## src/rtl/tdfc_vsum_d1_pkg.sv

```systemverilog
// ----------------------------------------------------------------------------
// tdfc_vsum_d1_pkg
// Shared definitions for the vector-sum reduction stage:
//   - default element / accumulator widths
//   - FSM state encoding
//   - control bus carried from the FSM to the datapath
// ----------------------------------------------------------------------------
package tdfc_vsum_d1_pkg;

   localparam int DW_DEF = 8;    // input element width
   localparam int SW_DEF = 16;   // accumulator / output sum width

   typedef enum logic [1:0] {
      ST_ACC      = 2'd0,   // accumulating input elements
      ST_EMIT_SUM = 2'd1,   // presenting the scalar sum token
      ST_EMIT_EOS = 2'd2    // presenting the trailing eos token
   } state_t;

   // Everything the datapath needs to know about the current cycle.
   typedef struct packed {
      state_t state;      // current FSM state
      logic   data_take;  // input data element accepted this cycle
      logic   eos_take;   // input eos token accepted this cycle
      logic   out_take;   // output token consumed this cycle
   } ctl_bus_t;

endpackage

```

## src/rtl/tdfc_vsum_d1_dp.sv

```systemverilog
// ----------------------------------------------------------------------------
// tdfc_vsum_d1_dp
// Datapath half of the vector-sum stage: the running accumulator and the
// registered output sum.
// Ports:
//   clock  - clock, rising edge
//   reset  - asynchronous active-low reset
//   z_d    - input element data
//   ctl    - control bus from the FSM
//   s_d    - output sum data (registered)
// ----------------------------------------------------------------------------
module tdfc_vsum_d1_dp
   import tdfc_vsum_d1_pkg::*;
#(
   parameter int DW = DW_DEF,
   parameter int SW = SW_DEF
) (
   input  logic          clock,
   input  logic          reset,
   input  logic [DW-1:0] z_d,
   input  ctl_bus_t      ctl,
   output logic [SW-1:0] s_d
);

   logic [SW-1:0] r_acc;
   logic [SW-1:0] r_s_d;
   logic [SW-1:0] w_z_ext;

   // Elements are unsigned; the sum wraps modulo 2^SW.
   assign w_z_ext = SW'(z_d);

   always_ff @(posedge clock or negedge reset) begin
      if (!reset) begin
         r_acc <= '0;
         r_s_d <= '0;
      end else begin
         // An eos hand-off and a data accept can never coincide, since both
         // come from the same single input handshake.
         if (ctl.eos_take) begin
            r_s_d <= r_acc;
            r_acc <= '0;
         end else if (ctl.data_take) begin
            r_acc <= r_acc + w_z_ext;
         end
         // Once the sum token is consumed the eos token carries zero data.
         if (ctl.out_take && (ctl.state == ST_EMIT_SUM)) begin
            r_s_d <= '0;
         end
      end
   end

   assign s_d = r_s_d;

endmodule

```

## src/rtl/tdfc_vsum_d1_fsm.sv

```systemverilog
// ----------------------------------------------------------------------------
// tdfc_vsum_d1_fsm
// Control half of the vector-sum stage. Holds the state register, decodes
// input/output handshakes and produces the stream flags.
// Ports:
//   clock  - clock, rising edge
//   reset  - asynchronous active-low reset
//   z_e    - input eos flag
//   z_v    - input token valid
//   z_b    - busy to producer (decode of state only)
//   s_e    - output eos flag (registered)
//   s_v    - output token valid (registered)
//   s_b    - busy from consumer
//   ctl    - control bus to the datapath
// ----------------------------------------------------------------------------
module tdfc_vsum_d1_fsm
   import tdfc_vsum_d1_pkg::*;
(
   input  logic     clock,
   input  logic     reset,
   input  logic     z_e,
   input  logic     z_v,
   output logic     z_b,
   output logic     s_e,
   output logic     s_v,
   input  logic     s_b,
   output ctl_bus_t ctl
);

   state_t r_state;
   state_t w_state_next;
   logic   r_s_v;
   logic   r_s_e;
   logic   w_z_take;
   logic   w_s_take;

   // State register. The output flags are registered from the next state so
   // that they line up exactly with the state they describe.
   always_ff @(posedge clock or negedge reset) begin
      if (!reset) begin
         r_state <= ST_ACC;
         r_s_v   <= 1'b0;
         r_s_e   <= 1'b0;
      end else begin
         r_state <= w_state_next;
         r_s_v   <= (w_state_next != ST_ACC);
         r_s_e   <= (w_state_next == ST_EMIT_EOS);
      end
   end

   // Next-state logic.
   always_comb begin
      w_state_next = r_state;
      case (r_state)
         ST_ACC: begin
            if (w_z_take && z_e) w_state_next = ST_EMIT_SUM;
         end
         ST_EMIT_SUM: begin
            if (w_s_take) w_state_next = ST_EMIT_EOS;
         end
         ST_EMIT_EOS: begin
            if (w_s_take) w_state_next = ST_ACC;
         end
         default: w_state_next = ST_ACC;
      endcase
   end

   // Output / handshake decode. z_b depends on state only, so there is no
   // combinational path from s_b back to the producer.
   always_comb begin
      z_b           = (r_state != ST_ACC);
      w_z_take      = z_v & ~z_b;
      w_s_take      = r_s_v & ~s_b;
      ctl.state     = r_state;
      ctl.data_take = w_z_take & ~z_e;
      ctl.eos_take  = w_z_take & z_e;
      ctl.out_take  = w_s_take;
   end

   assign s_v = r_s_v;
   assign s_e = r_s_e;

endmodule

```

## src/rtl/tdfc_vsum_d1.sv

```systemverilog
// ----------------------------------------------------------------------------
// tdfc_vsum_d1
// Streaming vector-sum reduction. Accumulates the unsigned elements of each
// eos-delimited input vector and emits the scalar sum followed by an eos
// token on the output stream.
// Ports:
//   clock  - clock, rising edge
//   reset  - asynchronous active-low reset
//   z_d    - input element data (ignored on eos tokens)
//   z_e    - input eos flag
//   z_v    - input token valid
//   z_b    - busy to producer
//   s_d    - output sum data
//   s_e    - output eos flag
//   s_v    - output token valid
//   s_b    - busy from consumer
// ----------------------------------------------------------------------------
module tdfc_vsum_d1
   import tdfc_vsum_d1_pkg::*;
#(
   parameter int DW = DW_DEF,
   parameter int SW = SW_DEF
) (
   input  logic          clock,
   input  logic          reset,
   input  logic [DW-1:0] z_d,
   input  logic          z_e,
   input  logic          z_v,
   output logic          z_b,
   output logic [SW-1:0] s_d,
   output logic          s_e,
   output logic          s_v,
   input  logic          s_b
);

   ctl_bus_t w_ctl;

   tdfc_vsum_d1_fsm u_fsm (
      .clock (clock),
      .reset (reset),
      .z_e   (z_e),
      .z_v   (z_v),
      .z_b   (z_b),
      .s_e   (s_e),
      .s_v   (s_v),
      .s_b   (s_b),
      .ctl   (w_ctl)
   );

   tdfc_vsum_d1_dp #(
      .DW (DW),
      .SW (SW)
   ) u_dp (
      .clock (clock),
      .reset (reset),
      .z_d   (z_d),
      .ctl   (w_ctl),
      .s_d   (s_d)
   );

endmodule
```

## config.mk

```make
export PLATFORM = asap7
export DESIGN_NAME = tdfc_vsum_d1
export DESIGN_NICKNAME = d
export VERILOG_FILES = /design/src/rtl/tdfc_vsum_d1_pkg.sv /design/src/rtl/tdfc_vsum_d1_dp.sv /design/src/rtl/tdfc_vsum_d1_fsm.sv /design/src/rtl/tdfc_vsum_d1.sv
export SDC_FILE = /design/constraint.sdc
export NUM_CORES = 1
export LEC_CHECK = 0
export BUFFER_PORTS_ARGS = -buffer_cell BUFx2_ASAP7_75t_R
export CAP_MARGIN = 25
export CORE_UTILIZATION = 45
export CORNER = TC
export CTS_CLUSTER_SIZE = 30
export DETAILED_ROUTE_END_ITERATION = 6
export PLACE_DENSITY_LB_ADDON = 0.05
export SYNTH_ARGS = -nofsm -noshare
export SYNTH_HDL_FRONTEND = slang
export SYNTH_HIERARCHICAL = 1
export SYNTH_MINIMUM_KEEP_SIZE = 0
export SYNTH_SLANG_ARGS = --single-unit
```

## constraint.sdc

```tcl
# times in ps, capacitances in fF
create_clock -name clock -period 930 [get_ports clock]
set_input_delay 139.5 -clock clock [delete_from_list [all_inputs] [get_ports clock]]
set_output_delay 139.5 -clock clock [all_outputs]
set_load 0.5 [all_outputs]
```

# Word level (Yosys, flattened, before mapping)
# Cells that the tools add are included.
op_classes:
  add_sub_neg: 1
  n_mul: 0
  div: 0
  order_cmp: 0
  n_eq_ne: 3
  shifts: 0
  mux: 8
  bitwise: 7
  reduce_logical: 7
op_table:
  columns: ["cell", "count"]
  rows:
  - ["2-to-1 mux 16 bit", 4]
  - ["adder 16 x 8 -> 16 bit", 1]
  - ["nonzero test 2 bit", 4]
  - ["2-to-1 mux 2 bit", 3]
  - ["one-hot mux 2 bit (3 select lines)", 1]
  - ["bitwise AND 1 bit", 4]
  - ["equality test 2 bit, second input constant", 2]
  - ["NOT 1 bit", 3]
  - ["equality test 2 x 1 -> 1 bit, second input constant", 1]
  - ["logical AND 1 bit", 2]
  - ["zero test 2 bit", 1]
word_totals:
  reg_bits: 36
  latch_bits: 0
  ram_bits: 0
  romBits: 0
  in_bits: 13
  output_inout_bits: 19
  mem_count: 0

# Longest topological paths before layout
# Gate-level depths: netlist of the first run.
logic_depth:
  word_depth: 7
  ltp_mapped: 10
  ltp_nobuf: 10

# Modules after synthesis
# The synthesis of the first run kept the hierarchy.
modules_own_cells:
  columns: ["module", "n_inst", "cells_per_inst", "area_per_inst_um2", "seq_area_each_um2"]
  rows:
  - ["tdfc_vsum_d1_dp", 1, 211, 28.941, 12.131]
  - ["tdfc_vsum_d1_fsm", 1, 24, 2.989, 1.137]

# Least setup slack after synthesis of the first run
# OpenSTA, ideal clock, no wires.
synth_timing:
  path_kind: "input to register"
  startpoint: "input port z_d[0]"
  endpoint: "register u_dp.r_acc[6]"
  setup_ps: 18.6
  t_arrival_ps: 377.4
  required_ps: 911.4
  slack_ps: 533.9
  stages: 9
  n_path_buf: 0
  path_cell_list: "NAND2x1 FAx1 OR2x2 AO221x1 OA211x2 OR2x2 XNOR2x2 AND4x1 OR2x2"
synth_via:
  elab_chain_cells: 3
synth_rtl:
  columns: ["element", "line_no", "rtl"]
  rows:
  - ["start, declared", "tdfc_vsum_d1.sv:26", "input logic [DW-1:0] z_d,"]
  - ["adder 16 x 8 -> 16 bit", "tdfc_vsum_d1_dp.sv:43", "r_acc <= r_acc + w_z_ext;"]
  - ["2-to-1 mux 16 bit", "tdfc_vsum_d1_dp.sv:42", "end else if (ctl.data_take) begin"]
  - ["2-to-1 mux 16 bit", "tdfc_vsum_d1_dp.sv:39", "if (ctl.eos_take) begin"]
  - ["end signal, assigned", "tdfc_vsum_d1_dp.sv:43", null]
  - ["end, declared", "tdfc_vsum_d1_dp.sv:25", "logic [SW-1:0] r_acc;"]
# Every way passes these cells. The select of a mux whose other input is x is not followed.
# A chain may end at the register's enable or synchronous reset.

==> results of run 1 <==
==> worst paths after layout <==
kind / startpoint / endpoint / slack (ps) / depth (start not counted)
min reg2reg: u_dp/r_acc[15] / u_dp/r_acc[15] / 76 / 2
max reg2reg: u_fsm/r_state[0] / u_dp/r_acc[14] / 541 / 9
min: u_dp/r_acc[15] / u_dp/r_acc[15] / 76 / 2
max in group asynchronous: reset / u_dp/s_d[3] / 786 / 1
max: z_v / u_dp/r_acc[14] / 538 / 10
min in group asynchronous: reset / u_dp/r_acc[8] / 108 / 1
==> where the power goes <==
group | leakage, nW | switching, W | internal [W]
Sequential | 5.67 | 0.0000194 | 0.0000648
Combinational | 17.9 | 0.0000447 | 0.0000596
Clock | 0.784 | 0.0000145 | 0.0000121
Total | 24.3 | 0.0000786 | 0.000136
==> flip-flops by register name, summed over array words and instances, names as in the netlist <==
register       count
u_dp/r_acc        16
u_dp/s_d          16
u_fsm/r_state      2
u_fsm/s_v          1
==> synth_stat cells (2+ instances only) <==
master and n:
DFFASRHQNx1 35, AND2x2 11, AO221x1 2, AND3x1 9
MAJx2 2, AOI22x1 2, BUFx2 9, OR3x1 11
OR2x2 6, INVx1 41, BUFx6f 2, OA211x2 22
XNOR2x2 9, NAND2x1 21, BUFx3 3, AOI21x1 2
XNOR2x1 5, OA21x2 8, AND3x2 2, TIEHIx1 2
AO21x1 6, OAI21x1 6, NOR2x1 5, AND4x1 3
==> metrics by stage <==
step	std cells	hold slack [ps]
4_1_cts	354	77.2
2_1_floorplan	268	74.9
3_5_place_dp	346	79.3
6_report	354	76.4
3_3_place_gp	346	78.0
5_1_grt	354	79.6
==> critical path, cell delays in order <==
cell and delay (ps):
BUFx2 18, AND4x1 31, BUFx3 54, NOR2x1 39
OR4x1 46, OR2x2 25, INVx1 11, OAI21x1 13
XNOR2x2 28, NOR2x1 9
==> kinds of logic after synthesis <==
kind of cell | Yosys count
other | 2
flip-flops | 35
AO/OA/AOI/OAI | 52
buffers and inverters | 57
adder cells (fa/ha/maj) | 3
AND/OR/NAND/NOR | 71
XOR/XNOR | 15
==> cell type report <==
| class | instances | area share [%] |
|---|---|---|
| multi-input combinational | 141 | 41.7 |
| sequential | 35 | 35.9 |
| timing repair buffer | 32 | 6.35 |
| inverter | 43 | 5.28 |
| tap | 60 | 4.73 |
| tie | 35 | 4.14 |
| clock buffer | 8 | 1.93 |
==> routing by layer <==
layer / share of wire (%) / track usage, % / wire length (um)
M6: 0 / 0 / 0
M4: 5.9 / 2.00 / 29
M7: 0 / 0 / 0
M2: 42 / 13.1 / 205
M3: 48 / 12.1 / 238
M5: 3.9 / 2.57 / 19
==> reports/qor.log, run 1 <==
[clock_network] total of cells resized after clock tree synthesis 0
[sta] period utilisation layout 42.1%
[sta] final-layout setup total negative slack 0 ps
[sta] Max Freq 2550 MHz
[synthesis] xor-xnor portion of the synthesized cell area 7.76%
[worst_setup_path] critical path startpoint category input port
[worst_setup_path] maximum net fanout on the critical path 34
[placed_design] post-place setup slack 482 ps
[layout] final net count 307
[sta] final clock skew 5.04 ps
[outcome] status finished, final reports clean
[layout] most common cell after layout, fill and taps aside INVx1
[clock_network] TritonCTS clock tree done
[clock_network] post-CTS setup buffers 0
[floorplanning] I/O Pins 32
[layout] commonest cells after routing, fill and taps aside INVx1, BUFx2, DFFASRHQNx1, TIEHIx1, OA211x2
[synthesis] most area-hungry cell type in the Yosys netlist DFFASRHQNx1
[synthesis] most area-consuming cells after synthesis DFFASRHQNx1, OA211x2, NAND2x1
[synthesis] share of synthesized area occupied by flip-flops and latches 41.6%
[synthesis] synthesized instance count 235
[pwr] total power consumption of the routed design 0.000215 W
[clock_network] clock slew at reported path FFs 31 ps
[clock_network] clock latency reported for the late side of the worst-skew pair 52 ps
[pwr] Leakage 24.3 nW
[sta] unrepaired setup endpoints after global routing no
[clock_network] buffer depth of the longest clock path 2
[worst_setup_path] crit path kind in -> reg
[sta] final setup slack of the worst path 538 ps
[synthesis] count of distinct cell types in the synthesized netlist 35
[route] post-detailed-route via-to-cell ratio 5.75
[synthesis] area share of the largest cell type after synthesis 41.6%
[sta] remaining max-slew budget at the tightest pin 53.0%
[worst_setup_path] data required time at the worst endpoint 961 ps
[clock_network] hold buffer count at CTS 0
[floorplanning] die extent in x 10.4 um
[floorplanning] Initial Util 47.1%
[layout] post-route core utilization 54.5%
[sta] Final Hold Fails 0
[synthesis] Synth Cell Area 31.9 sq um
[layout] # fillers 415
[route] Initial DRT Pass Iterations 3
[floorplanning] DIE HEIGHT 10.4 um
[worst_setup_path] crit path capture type flop
[layout] multi-input gate area in the final layout 15.4 sq um
[floorplanning] number of placement rows 30
[pwr] maximum resistive drop on vdd 0.000954 V
[sta] post-route minimum period 392 ps
[synthesis] proportion of register bits with asynchronous set or reset after synthesis 100%
[job] Maximum Capacitance Violations 0
[global_routing] first-pass GRT wire length 861 um
[route] starting DRC count in detailed routing 55
[pwr] PD cells 5820 nW/um^2
[floorplanning] area of the core 67.8 sq um
[layout] final cell area excluding filler cells 37.0 sq um
[placed_design] number of port buffers 31
[global_routing] number of global-route vias before repair 2025
[synthesis] largest family of logic cells by synthesized area simple AND/OR/NAND/NOR gates
[sta] endpoints failing setup 0
[min_path] Hold Crit Class reg -> reg
[clock_network] number of clock sinks 35
[clock_network] TritonCTS Buffers 5
[clock_network] clock root buffer master BUFx2
[worst_setup_path] arrival time of the worst setup path 423 ps
[placed_design] detailed placer's ending HPWL 380 um
[sta] slew at the pin closest to its max-slew limit 151 ps
[synthesis] post-synthesis adder-cell area fraction 1.46%
[layout] fraction of layout cells with a size suffix above 1 36.4%
[global_routing] largest net degree at the start of global routing 36
[layout] FF/Latch Area 13.3 sq um
[route] final routed DRC violation total 0
[route] detail-routed net length per standard cell 1.39 um
[global_routing] global route total overflow 0
[clock_network] CTS H-tree depth 2
[synthesis] total of warnings raised by yosys 34
[synthesis] Synth Register Bits 35
[floorplanning] total die area 109 sq um
[sta] count of pins over their slew limit 0
[route] count of nets left with antenna violations after detail routing 0
[route] Detailed Route WL 493 um
[global_routing] total routing resource utilization after global routing 6.09%
[placed_design] final RePlAce weighted congestion 0.508
[synthesis] primary flip-flop cell chosen by synthesis mapping DFFASRHQNx1
[layout] antenna fix cells 0
[route] total via count after detailed routing 2034
[synthesis] Avg Synthesized Cell Area 0.136 sq um
[layout] area delta synth->final 15.8%
[placed_design] total placed instance area 36.3 sq um
[synthesis] simple-gate share of the synthesized area 20.1%
[synthesis] fraction of the mapped netlist area in compound gates 18.9%
Power figures use the tool's default switching activity.
==> run 2: changes to the inputs <==
--- a/config.mk
+++ b/config.mk
@@ -5,6 +5,7 @@
 export SDC_FILE = /design/constraint.sdc
 export NUM_CORES = 1
 export LEC_CHECK = 0
+export ABC_AREA = 1
 export BUFFER_PORTS_ARGS = -buffer_cell BUFx2_ASAP7_75t_R
 export CAP_MARGIN = 25
 export CORE_UTILIZATION = 45
==> constraint.sdc (replaced) <==
# times in ps, capacitances in fF
create_clock -name clock -period 335 [get_ports clock]
set_input_delay 50.25 -clock clock [delete_from_list [all_inputs] [get_ports clock]]
set_output_delay 50.25 -clock clock [all_outputs]
set_load 0.5 [all_outputs]
==> run 2 against run 1 <==
  * Flip-flop and latch count did not move
  * Final cell count rose by 9.9%
  * Largest power group unchanged
  * Sequential share of layout area fell by 2.7 points
  * Die area rose by 5.6%
  * Global-route usage rose by 0.39 points
  * Routed wire length rose by 13%
  * Sequential power rose by 110%
==> reports/qor.log, run 2 <==
[worst_setup_path] critical path startpoint category flop
[clock_network] clock slew at reported path FFs 32 ps
[synthesis] commonest cells in the netlist INVx1, DFFASRHQNx1, NOR2x1
[route] detail-routed net length per standard cell 1.43 um
[synthesis] Synth Register Bits 35
[worst_setup_path] peak per-stage delay on the critical path 91 ps
[route] M2 wire length 232 um
[floorplanning] die extent in x 10.7 um
[route] total via count after detailed routing 2192
[global_routing] global route total overflow 0
[placed_design] detailed placer's ending HPWL 441 um
[clock_network] hold buffer count at CTS 0
[worst_setup_path] crit path kind reg -> reg
[synthesis] Synth Cell Area 34.1 sq um
[min_path] Hold Crit Class in -> async
[worst_setup_path] critical path cell sequence AND4x1 -> NOR2x2 -> NOR2x1 -> NAND2x1 -> OR3x1 -> AOI21x1 -> OAI21x1 -> NOR2x2
[sta] endpoints failing setup 0
[layout] fraction of layout cells with a size suffix above 1 27.2%
[synthesis] most area-hungry cell type in the Yosys netlist DFFASRHQNx1
[synthesis] cell with the most instances after synthesis INVx1
[route] post-detailed-route via-to-cell ratio 5.63
[route] starting DRC count in detailed routing 43
[route] final routed DRC violation total 0
[pwr] Leakage 27.3 nW
[synthesis] most area-consuming cells after synthesis DFFASRHQNx1, INVx1, NOR2x1
[synthesis] synthesized instance count 260
[route] M3 wirelength from detailed routing 264 um
[synthesis] primary flip-flop cell chosen by synthesis mapping DFFASRHQNx1
[sta] period utilisation layout 92.9%
[clock_network] TritonCTS Buffers 5
[sta] slew at the pin closest to its max-slew limit 156 ps
[clock_network] post-CTS setup buffers 0
[floorplanning] I/O Pins 32
[worst_setup_path] crit path capture type flop
[floorplanning] Initial Util 47.2%
[synthesis] count of distinct cell types in the synthesized netlist 33
[floorplanning] area of the core 72.3 sq um
[worst_setup_path] slowest library cell on the worst path DFFASRHQNx1
[global_routing] first-pass GRT wire length 938 um
[clock_network] CTS H-tree depth 2
[layout] final net count 341
[outcome] status finished, final reports clean
[sta] final clock skew 4.36 ps
[sta] unrepaired setup endpoints after global routing no
[clock_network] clock root buffer master BUFx2
[layout] most common cell after layout, fill and taps aside INVx1
[layout] area delta synth->final 17.2%
[layout] # fillers 442
[clock_network] TritonCTS clock tree done
[synthesis] proportion of register bits with asynchronous set or reset after synthesis 100%
[route] M4 Wirelength 38 um
[sta] post-route minimum period 311 ps
[placed_design] number of port buffers 31
[clock_network] clock latency reported for the late side of the worst-skew pair 51 ps
[worst_setup_path] Most Frequent Cell on Critical Path NOR2x2
[pwr] maximum resistive drop on vdd 0.00323 V
[worst_setup_path] data required time at the worst endpoint 370 ps
[sta] remaining max-slew budget at the tightest pin 51.1%
[layout] antenna fix cells 0
[layout] final cell area excluding filler cells 40.0 sq um
[placed_design] total placed instance area 39.3 sq um
[sta] Final Hold Fails 0
[sta] final-layout setup total negative slack 0 ps
[clock_network] total of cells resized after clock tree synthesis 0
[floorplanning] number of placement rows 31
[sta] count of pins over their slew limit 0
[worst_setup_path] maximum net fanout on the critical path 9
[synthesis] area share of the largest cell type after synthesis 38.9%
[pwr] PD cells 13300 nW/um^2
[global_routing] largest net degree at the start of global routing 36
[floorplanning] total die area 115 sq um
[worst_setup_path] arrival time of the worst setup path 346 ps
[clock_network] buffer depth of the longest clock path 2
[global_routing] total routing resource utilization after global routing 6.49%
[synthesis] share of synthesized area occupied by flip-flops and latches 38.9%
[job] Maximum Capacitance Violations 0
[layout] commonest cells after routing, fill and taps aside INVx1, BUFx2, DFFASRHQNx1, TIEHIx1, NOR2x1
[sta] Max Freq 3210 MHz
[global_routing] number of global-route vias before repair 2096
[pwr] total power consumption of the routed design 0.000534 W
[synthesis] total of warnings raised by yosys 34
[route] Detailed Route WL 556 um
[floorplanning] DIE HEIGHT 10.7 um
[route] count of nets left with antenna violations after detail routing 0
[synthesis] Avg Synthesized Cell Area 0.131 sq um
[route] Initial DRT Pass Iterations 3
[placed_design] final RePlAce weighted congestion 0.511
[clock_network] number of clock sinks 35
run 2: report_power, final:
part	leakage, nW	total (W)	switching (W)	internal, W
logic	21.1	0.000279	0.000156	0.000124
clock network	0.887	0.0000771	0.0000395	0.0000377
registers	5.30	0.000178	0.0000325	0.000145
run 2: worst paths after layout:
path                                  start               end  slack (ps)  cells past startpoint
setup reg to reg           u_fsm/r_state[1]    u_dp/r_acc[15]          24                      8
max in group asynchronous             reset    u_dp/r_acc[13]         279                      1
min in group clock                      s_b  u_fsm/r_state[1]          36                      4
setup / recovery           u_fsm/r_state[1]    u_dp/r_acc[15]          24                      8
hold / removal                        reset     u_dp/r_acc[5]          23                      1
hold reg to reg              u_dp/r_acc[13]    u_dp/r_acc[13]          57                      1
run 2: cell families (layout without fill, tap and decap cells):
family	count (synthesis)	after routing	share of synthesized area, %
xor+xnor	13	13	6.23
fa+ha+maj	1	1	0.598
simple gates	87	87	26.6
buf+inv	67	101	10.1
other cells	2	35	0.256
compound gates	55	55	17.3
flops	35	35	38.9
run 2: final cells by class:
cell class	count	area (sq um)	share of cell area [%]
Tie cell	35	1.53	3.83
Multi-Input combinational cell	156	17.4	43.4
Tap cell	62	1.81	4.52
Timing Repair Buffer	35	2.61	6.52
Inverter	59	2.71	6.78
Sequential cell	35	13.3	33.2
Clock buffer	7	0.744	1.86
run 2: stage by stage:
stage | instances | utilization, % | setup WS (ps) | hold WS [ps]
finish | 389 | 55.3 | 23.7 | 22.9
global route | 389 | 55.3 | 9.71 | 23.6
CTS | 389 | 55.3 | 22.0 | 23.3
detailed placement | 382 | 54.3 | 28.2 | 58.7
global placement | 382 | 54.3 | 34.4 | 58.7
floorplan | 293 | - | 41.8 | 29.1
run 2: worst max-delay path: cells and delay by family (launching register included):
family	cells	cell delay, ps
flops	1	91
compound gates	2	36
simple gates	6	165
run 2: routing by layer:
metal  global-route usage [%]  part of all wire, %  vias to the layer above
M1                          -                    -                      890
M2                       14.8                   42                     1204
M3                       12.7                   47                       79
M4                       1.80                  6.8                       19
M5                       2.36                  3.8                        0
M6                          0                    0                        0
M7                          0                    0                        -
==> run 3: changes to the inputs <==
--- a/config.mk
+++ b/config.mk
@@ -13,6 +13,7 @@
 export CTS_CLUSTER_SIZE = 30
 export DETAILED_ROUTE_END_ITERATION = 6
 export PLACE_DENSITY_LB_ADDON = 0.05
+export SETUP_SLACK_MARGIN = 50.0
 export SYNTH_ARGS = -nofsm -noshare
 export SYNTH_HDL_FRONTEND = slang
 export SYNTH_HIERARCHICAL = 1
==> constraint.sdc (replaced) <==
# times in ps, capacitances in fF
create_clock -name clock -period 380 [get_ports clock]
set_input_delay 57 -clock clock [delete_from_list [all_inputs] [get_ports clock]]
set_output_delay 57 -clock clock [all_outputs]
set_load 0.5 [all_outputs]
==> run 3 against run 2 <==
  * Die area stayed put
  * Final area fell by 0.22%
  * Maximum frequency shrank 1.1%
  * First-iteration DRC count increased by 7.0%
  * Clock skew increased by 1.4 ps
  * Highest routed layer unchanged
==> reports/qor.log, run 3 (same netlist as run 2, synthesis figures left out) <==
[floorplanning] I/O Pins 32
[placed_design] post-placement cell count 379
[worst_setup_path] setup slack of the worst register-to-register path 65 ps
[floorplanning] die extent in x 10.7 um
[clock_network] clock slew at reported path FFs 38 ps
[global_routing] first-pass GRT wire length 975 um
[pwr] Leakage 27.1 nW
[worst_setup_path] count of buffering cells on the critical path with inverters included 0
[global_routing] largest net degree at the start of global routing 36
[layout] antenna fix cells 0
[floorplanning] Initial Util 47.2%
[placed_design] final RePlAce weighted congestion 0.513
[floorplanning] DIE HEIGHT 10.7 um
[sta] period utilisation layout 82.9%
[sta] remaining max-slew budget at the tightest pin 52.3%
[route] total via count after detailed routing 2200
[clock_network] total of cells resized after clock tree synthesis 0
[placed_design] total placed instance area 39.0 sq um
[sta] Final Hold Fails 0
[sta] post-route minimum period 315 ps
[worst_setup_path] slowest library cell on the worst path DFFASRHQNx1
[layout] most common cell after layout, fill and taps aside INVx1
[route] M4 Wirelength 36 um
[worst_setup_path] logic depth of the worst setup path including buffers 9
[sta] Max Freq 3180 MHz
[worst_setup_path] data required time at the worst endpoint 422 ps
[clock_network] hold buffer count at CTS 0
[clock_network] CTS H-tree depth 2
[layout] area delta synth->final 17.0%
[sta] count of pins over their slew limit 0
[route] detail-routed net length per standard cell 1.43 um
[pwr] maximum resistive drop on vdd 0.00231 V
[outcome] status finished, final reports clean
[pwr] PD cells 11800 nW/um^2
[route] count of nets left with antenna violations after detail routing 0
[job] Maximum Capacitance Violations 0
[route] Detailed Route WL 557 um
[clock_network] number of clock sinks 35
[layout] fraction of layout cells with a size suffix above 1 27.2%
[route] M2 wire length 233 um
[sta] unrepaired setup endpoints after global routing no
[worst_setup_path] critical path startpoint category flop
[global_routing] total routing resource utilization after global routing 6.75%
[route] post-detailed-route via-to-cell ratio 5.66
[worst_setup_path] peak per-stage delay on the critical path 83 ps
[worst_setup_path] crit path launch u_fsm/r_state[0]
[clock_network] TritonCTS clock tree done
[min_path] Hold Crit Class in -> async
[worst_setup_path] crit path kind reg -> reg
[route] starting DRC count in detailed routing 46
[layout] number of non-filler instances in the completed layout 389
[worst_setup_path] CP top delay family simple AND/OR/NAND/NOR gates
[sta] endpoints failing setup 0
[worst_setup_path] Critical R2R Capture u_dp/r_acc[15]
[clock_network] TritonCTS Buffers 5
[sta] final clock skew 5.78 ps
[worst_setup_path] Most Frequent Cell on Critical Path NOR2x2
[placed_design] number of port buffers 31
[floorplanning] total die area 115 sq um
[global_routing] global route total overflow 0
[sta] slew at the pin closest to its max-slew limit 153 ps
[floorplanning] number of placement rows 31
[worst_setup_path] maximum net fanout on the critical path 15
[worst_setup_path] arrival time of the worst setup path 357 ps
[floorplanning] area of the core 72.3 sq um
[clock_network] clock latency reported for the late side of the worst-skew pair 54 ps
[worst_setup_path] crit path capture type flop
[worst_setup_path] number of cell instances on the worst register-to-register path 9
[clock_network] clock root buffer master BUFx2
[layout] final cell area excluding filler cells 39.9 sq um
[route] M3 wirelength from detailed routing 266 um
[layout] commonest cells after routing, fill and taps aside INVx1, BUFx2, DFFASRHQNx1, TIEHIx1, NOR2x1
[placed_design] detailed placer's ending HPWL 450 um
[sta] final-layout setup total negative slack 0 ps
[worst_setup_path] critical path cell sequence NAND2x2 -> NOR3x2 -> NOR2x2 -> NOR2x1 -> NAND2x1 -> OR3x1 -> AOI21x1 -> OAI21x1 -> NOR2x2
[route] final routed DRC violation total 0
[global_routing] number of global-route vias before repair 2148
[worst_setup_path] startpoint of the lowest-slack register-to-register path u_fsm/r_state[0]
[route] Initial DRT Pass Iterations 3
[layout] final net count 340
[worst_setup_path] capture point of the worst path u_dp/r_acc[15]
[clock_network] buffer depth of the longest clock path 2
run 3: through the flow:
step | worst slack, ps | utilization [%] | hold slack (ps) | power (W)
finish | 65.2 | 55.2 | 24.9 | 0.000471
global route | 50.1 | 55.2 | 28.1 | 0.000495
CTS | 50.5 | 55.0 | 26.8 | 0.000471
detailed placement | 52.6 | 54.0 | 58.4 | 0.000404
global placement | 56.4 | 54.0 | 58.3 | 0.000403
floorplan | 86.8 | - | 35.8 | 0.000367
run 3: worst min-delay path by stage:
stage	cells past startpoint	start	endpoint
global placement	1	u_dp/r_acc[13]	u_dp/r_acc[13]
detailed placement	1	u_dp/r_acc[13]	u_dp/r_acc[13]
finish	1	reset	u_dp/r_acc[5]
floorplan	0	reset	u_dp/r_acc[0]
global route	1	reset	u_dp/r_acc[5]
CTS	1	reset	u_dp/r_acc[5]
run 3: layout make-up:
type	instances	area, sq um
fillers	445	32.4
inverters	59	2.71
flip-flops and latches	35	13.3
tie cells	35	1.53
repair buffers	34	2.52
well taps	62	1.81
multi-input cells	156	17.4
clock buffers	6	0.569
clock inverters	2	0.175
run 3: worst reg2reg max path, delay by kind of cell, from the launching register on:
family	cells	stage delay, ps
compound gates	2	36
flops	1	83
simple gates	7	185
run 3: power breakdown:
group          internal (W)  switching [W]  total (W)
sequential         0.000128      0.0000276   0.000155
clock             0.0000272      0.0000406  0.0000678
combinational      0.000109       0.000139   0.000248
run 3: what timing repair did:
item | in CTS | in global routing
endpoints found under the hold margin | 0 | 0
setup buffers | 0 | 2
endpoints found under the setup margin | 0 | 14
run 3: routing by layer:
layer	GRT usage, %	up-vias	share of wire, %
M3	13.2	82	48
M6	0	0	0
M7	0	-	0
M5	2.36	0	3.8
M1	-	892	-
M4	1.84	19	6.5
M2	15.7	1207	42
